### config.mk
export PLATFORM = asap7
export DESIGN_NAME = mem_arbiter
export DESIGN_NICKNAME = d
export VERILOG_FILES = /design/src/rtl/mem_arbiter.sv
export SDC_FILE = /design/constraint.sdc
export NUM_CORES = 1
export LEC_CHECK = 0
export BUFFER_PORTS_ARGS = -buffer_cell BUFx3_ASAP7_75t_R
export CORE_MARGIN = 0.5
export CORE_UTILIZATION = 51
export CORNER = TC
export DETAILED_ROUTE_END_ITERATION = 7
export PLACE_DENSITY = 0.86
export SLEW_MARGIN = 10
export SYNTH_ARGS = -nofsm -noshare
export SYNTH_HDL_FRONTEND = slang
export SYNTH_SLANG_ARGS = --single-unit
export TNS_END_PERCENT = 5
### constraint.sdc
# times in ps, capacitances in fF
create_clock -name clk -period 350 [get_ports clk]
set_clock_uncertainty 10 [all_clocks]
set_input_delay 70 -clock clk [delete_from_list [all_inputs] [get_ports clk]]
set_output_delay 70 -clock clk [all_outputs]
set_load 5 [all_outputs]
### src/rtl/mem_arbiter.sv
// Two-requester arbiter in front of a single-port synchronous RAM.
// Round-robin contention with an r1 bus lock that has a watchdog timeout.
module mem_arbiter #(
  parameter int unsigned AW       = 16,
  parameter int unsigned DW       = 16,
  parameter int unsigned LOCK_MAX = 64
) (
  input  logic          clk,
  input  logic          rst_n,
  input  logic          r0_valid,
  input  logic [AW-1:0] r0_addr,
  output logic          r0_ready,
  output logic          r0_rvalid,
  output logic [DW-1:0] r0_rdata,
  input  logic          r1_valid,
  input  logic          r1_we,
  input  logic [AW-1:0] r1_addr,
  input  logic [DW-1:0] r1_wdata,
  input  logic          r1_lock,
  output logic          r1_ready,
  output logic          r1_rvalid,
  output logic [DW-1:0] r1_rdata,
  output logic          mem_en,
  output logic          mem_we,
  output logic [AW-1:0] mem_addr,
  output logic [DW-1:0] mem_wdata,
  input  logic [DW-1:0] mem_rdata,
  output logic          lock_err
);

  typedef enum logic [1:0] {IDLE, ISSUE, RESP} state_t;

  localparam logic [15:0] LOCK_LAST = 16'(LOCK_MAX - 1);

  state_t        state_q, state_d;
  logic          owner_q, owner_d;
  logic          last_q, last_d;
  logic          we_q, we_d;
  logic [AW-1:0] addr_q, addr_d;
  logic [DW-1:0] wdata_q, wdata_d;
  logic          lock_mode_q, lock_mode_d;
  logic [15:0]   lock_cnt_q, lock_cnt_d;
  logic          lock_err_q, lock_err_d;
  logic          lock_ign_q, lock_ign_d;

  logic arb_point;
  logic lock_in;
  logic forced;
  logic gnt0, gnt1;

  always_ff @(posedge clk or negedge rst_n) begin
    if (!rst_n) begin
      state_q     <= IDLE;
      owner_q     <= 1'b0;
      last_q      <= 1'b1;
      we_q        <= 1'b0;
      addr_q      <= '0;
      wdata_q     <= '0;
      lock_mode_q <= 1'b0;
      lock_cnt_q  <= '0;
      lock_err_q  <= 1'b0;
      lock_ign_q  <= 1'b0;
    end else begin
      state_q     <= state_d;
      owner_q     <= owner_d;
      last_q      <= last_d;
      we_q        <= we_d;
      addr_q      <= addr_d;
      wdata_q     <= wdata_d;
      lock_mode_q <= lock_mode_d;
      lock_cnt_q  <= lock_cnt_d;
      lock_err_q  <= lock_err_d;
      lock_ign_q  <= lock_ign_d;
    end
  end

  always_comb begin
    state_d     = state_q;
    owner_d     = owner_q;
    last_d      = last_q;
    we_d        = we_q;
    addr_d      = addr_q;
    wdata_d     = wdata_q;
    lock_mode_d = lock_mode_q;
    lock_cnt_d  = lock_cnt_q;
    lock_err_d  = lock_err_q;
    lock_ign_d  = lock_ign_q;
    gnt0        = 1'b0;
    gnt1        = 1'b0;

    arb_point = (state_q == IDLE) || (state_q == RESP);
    // After a forced release r1_lock is masked until r1 lets go of it.
    lock_in   = r1_lock && !lock_ign_q;
    forced    = lock_mode_q && (lock_cnt_q == LOCK_LAST);

    // rst_n gating keeps ready low while reset is held, even in IDLE.
    if (rst_n && arb_point) begin
      if (lock_mode_q && lock_in) begin
        gnt1 = r1_valid;
      end else if (r0_valid && r1_valid) begin
        gnt0 = last_q;
        gnt1 = !last_q;
      end else begin
        gnt0 = r0_valid;
        gnt1 = r1_valid;
      end
    end

    case (state_q)
      IDLE, RESP: state_d = (gnt0 || gnt1) ? ISSUE : IDLE;
      ISSUE:      state_d = RESP;
      default:    state_d = IDLE;
    endcase

    if (gnt0 || gnt1) begin
      owner_d = gnt1;
      last_d  = gnt1;
      addr_d  = gnt1 ? r1_addr : r0_addr;
      we_d    = gnt1 && r1_we;
      wdata_d = gnt1 ? r1_wdata : '0;
    end

    if (arb_point && lock_mode_q && !lock_in) begin
      lock_mode_d = 1'b0;
    end
    if (gnt1 && lock_in) begin
      lock_mode_d = 1'b1;
    end

    if (!r1_lock) begin
      lock_ign_d = 1'b0;
    end

    if (lock_mode_q) begin
      lock_cnt_d = lock_cnt_q + 16'd1;
    end
    // The watchdog wins over any lock request made in the same cycle.
    if (forced) begin
      lock_mode_d = 1'b0;
      lock_err_d  = 1'b1;
      lock_ign_d  = 1'b1;
    end
    if (!lock_mode_d) begin
      lock_cnt_d = '0;
    end
  end

  always_comb begin
    r0_ready  = gnt0;
    r1_ready  = gnt1;
    mem_en    = (state_q == ISSUE);
    mem_we    = mem_en && we_q;
    mem_addr  = addr_q;
    mem_wdata = wdata_q;
    r0_rvalid = (state_q == RESP) && !owner_q;
    r1_rvalid = (state_q == RESP) && owner_q;
    r0_rdata  = r0_rvalid ? mem_rdata : '0;
    r1_rdata  = (r1_rvalid && !we_q) ? mem_rdata : '0;
    lock_err  = lock_err_q;
  end

endmodule

==> flow_metrics.py <==
metrics = {
    "synth": {
        "ys_warn_count": 1,
        "synthAdderAreaFrac": 0,
        "synth_cell_types": 24,
        "synth_xor_xnor_area_share": 0.0173,
        "netlist_area_um2": 46.5,
        "synth_comb_area_leader": "compound AO/OA/AOI/OAI gates",
        "synth_compound_area_frac": 0.242,
        "synth_sequential_area_ratio": 0.457,
        "synth_cells": 333,
        "syn_avg_cell_area_um2": 0.140,
        "yosys.area_share.simple": 0.200,
        "synth_seq_cells": 56,
    },
    "cts": {
        "clkTransAtPathRegs_ps": 48,
        "insertion_delay_ps": 60,
        "clk_path_buf_depth": 2,
        "htreeDepth": 2,
        "cts_tree": "done",
        "cts_sinks": 56,
        "root_buffer": "BUFx2",
        "numCtsBuffers": 5,
    },
    "floorplanning": {
        "die_area_um2": 111,
        "io-pin-count": 141,
        "die_x_um": 10.5,
        "core_area_um2": 89.8,
        "die_h_um": 10.5,
        "start_util": 0.517,
        "rows": 35,
    },
    "status": {
        "status": "completed",
    },
    "detailed_routing": {
        "drt-total-wl_mm": 1.09,
        "drc": 0,
        "vias": 4057,
        "drtAntennaViolNets": 0,
        "drt-initial-drc-count": 129,
        "vias_per_cell": 6.77,
        "firstDrtPassIters": 4,
        "wl_per_cell_um": 1.81,
    },
    "power_and_ir_drop": {
        "finalPower_uw": 682,
        "irDropWorstVdd_v": 0.00363,
        "power.density_nw_per_um2": 10700,
        "p_leak_nw": 52.4,
    },
    "sta": {
        "clock.fmax_mhz": 2930,
        "tightest_slew_ps": 140,
        "hold_viol_final": 0,
        "rsz0062_at_grt": "false",
        "tns_ps": 0,
        "slew_headroom": 0.564,
        "setup_viol": 0,
        "period_share": 0.974,
        "layout_setup_ws_ps": 9.15,
        "slew_viol_final": 0,
        "fin_crit_ps": 341,
    },
    "grt": {
        "grt_max_degree": 48,
        "grt_pass1_vias": 3704,
        "grt_pass1_wl_mm": 1.70,
        "grt_overflow": 0,
        "grtUsageTotal": 0.118,
    },
    "placement": {
        "gp_congestion": 0.545,
        "post-place-cells": 588,
        "post-dp-hpwl_um": 815,
        "port-buffer-count": 140,
        "pre_cts_slack_ps": 50.6,
    },
    "layout": {
        "mostFrequentLayoutCell": "BUFx3",
        "multiInputGateArea_um2": 21.6,
        "syn_to_final_growth_pct": 37.0,
        "final_nets": 598,
        "layout_common_cells": "155 x BUFx3, 56 x DFFASRHQNx1, 56 x TIEHIx1",
        "regArea_um2": 21.2,
        "fin_cells": 599,
        "diodes": 0,
        "nFillCells": 450,
        "drive_gt1_frac": 0.490,
    },
    "worst_setup_path": {
        "worst_setup_path_end_kind": "output pin",
        "rrSetupSlack_ps": 40,
        "arrival_ps": 261,
        "path_max_fanout": 17,
        "criticalPathCategory": "register to output pin",
        "setup.worst_path.start_class": "register",
        "worstPathRequired_ps": 270,
    },
    "min_path": {
        "worstHoldPathType": "primary input to register",
    },
    "run": {
        "maxCapViolations": 0,
    },
}
[final timing paths]
path,start,endpoint,depth (start not counted)
min in group asynchronous,rst_n,state_q[0]$_DFF_PN0_,3
max in group asynchronous,rst_n,mem_addr[8]$_DFFE_PN0P_,4
worst min-delay path,r1_addr[8],mem_addr[8]$_DFFE_PN0P_,3
worst min register to register,lock_err$_DFFE_PN0P_,lock_err$_DFFE_PN0P_,1
worst max register to register,lock_cnt_q[2]$_DFFE_PN0P_,lock_cnt_q[7]$_DFFE_PN0P_,5
worst max-delay path,we_q$_DFFE_PN0P_,mem_we,3
[worst max-delay path: stages, from the launching register on]
cell	delay, ps
DFFASRHQNx1	117
INVx1	29
AND3x1	28
BUFx3	24
[flip-flops by register name, summed over array words and instances, names as in the netlist]
register / flops
last_q: 1
lock_cnt_q: 16
lock_err: 1
lock_ign_q: 1
lock_mode_q: 1
mem_addr: 16
mem_wdata: 16
owner_q: 1
state_q: 2
we_q: 1
[what timing repair did]
item / 4_1_cts / 5_1_grt
gates resized for setup: 2 / 3
hold buffers: 1 / 1
setup buffers: 0 / 1
setup endpoints to repair: 33 / 28
hold endpoints to repair: 9 / 2
pin swaps: 1 / 1
[routing by layer]
metal  wire length (um)  vias up  track usage
M1                    -     1501            -
M2                  343     2088        0.263
M3                  523      380        0.241
M4                  150       88       0.0399
M5                   68        0       0.0356
M6                    0        0            0
M7                    0        -            0
[synth_stat cells]
library cell,count,area share
AND2x2,21,0.040
AND3x1,42,0.079
AND4x1,5,0.011
AND4x2,7,0.018
AO211x2,1,0.0050
AO21x1,21,0.040
AO32x1,16,0.040
AOI21x1,2,0.0050
BUFx2,22,0.035
BUFx6f,2,0.0063
DFFASRHQNx1,56,0.46
INVx1,45,0.042
NAND2x1,8,0.015
OA21x2,35,0.077
OA22x2,15,0.047
OAI21x1,10,0.025
OAI22x1,1,0.0031
OR2x2,6,0.011
OR3x1,5,0.0094
OR4x1,2,0.0044
OR4x2,1,0.0025
OR5x1,4,0.010
TIEHIx1,1,0.00094
XOR2x2,5,0.017
[report_power, final]
group / switching (mW) / total, mW / leakage [nW] / internal (mW)
clock: 0.0594 / 0.0879 / 0.750 / 0.0285
combinational: 0.199 / 0.370 / 42.7 / 0.171
sequential: 0.0214 / 0.224 / 8.97 / 0.203
[area by class of cell]
| type | instances | area share |
|---|---|---|
| multi-input combinational | 207 | 0.339 |
| sequential | 56 | 0.333 |
| timing repair buffer | 157 | 0.215 |
| tie | 56 | 0.0385 |
| tap | 70 | 0.0321 |
| inverter | 45 | 0.0311 |
| clock buffer | 7 | 0.00962 |
| clock inverter | 1 | 0.00137 |
[per-stage QoR]
step	hold WS (ps)	instance area [um^2]	util
6_report	9.47	63.7	0.709
5_1_grt	6.38	63.7	0.709
4_1_cts	2.14	63.3	0.705
3_5_place_dp	45.6	62.5	0.696
3_3_place_gp	46.6	62.5	0.696
2_1_floorplan	33.3	48.9	-
[kinds of logic after synthesis]
family | Yosys count
buffers and inverters | 69
flip-flops | 56
AO/OA/AOI/OAI | 101
XOR/XNOR | 5
other | 1
AND/OR/NAND/NOR | 101
(Power assumes the default switching activity.)
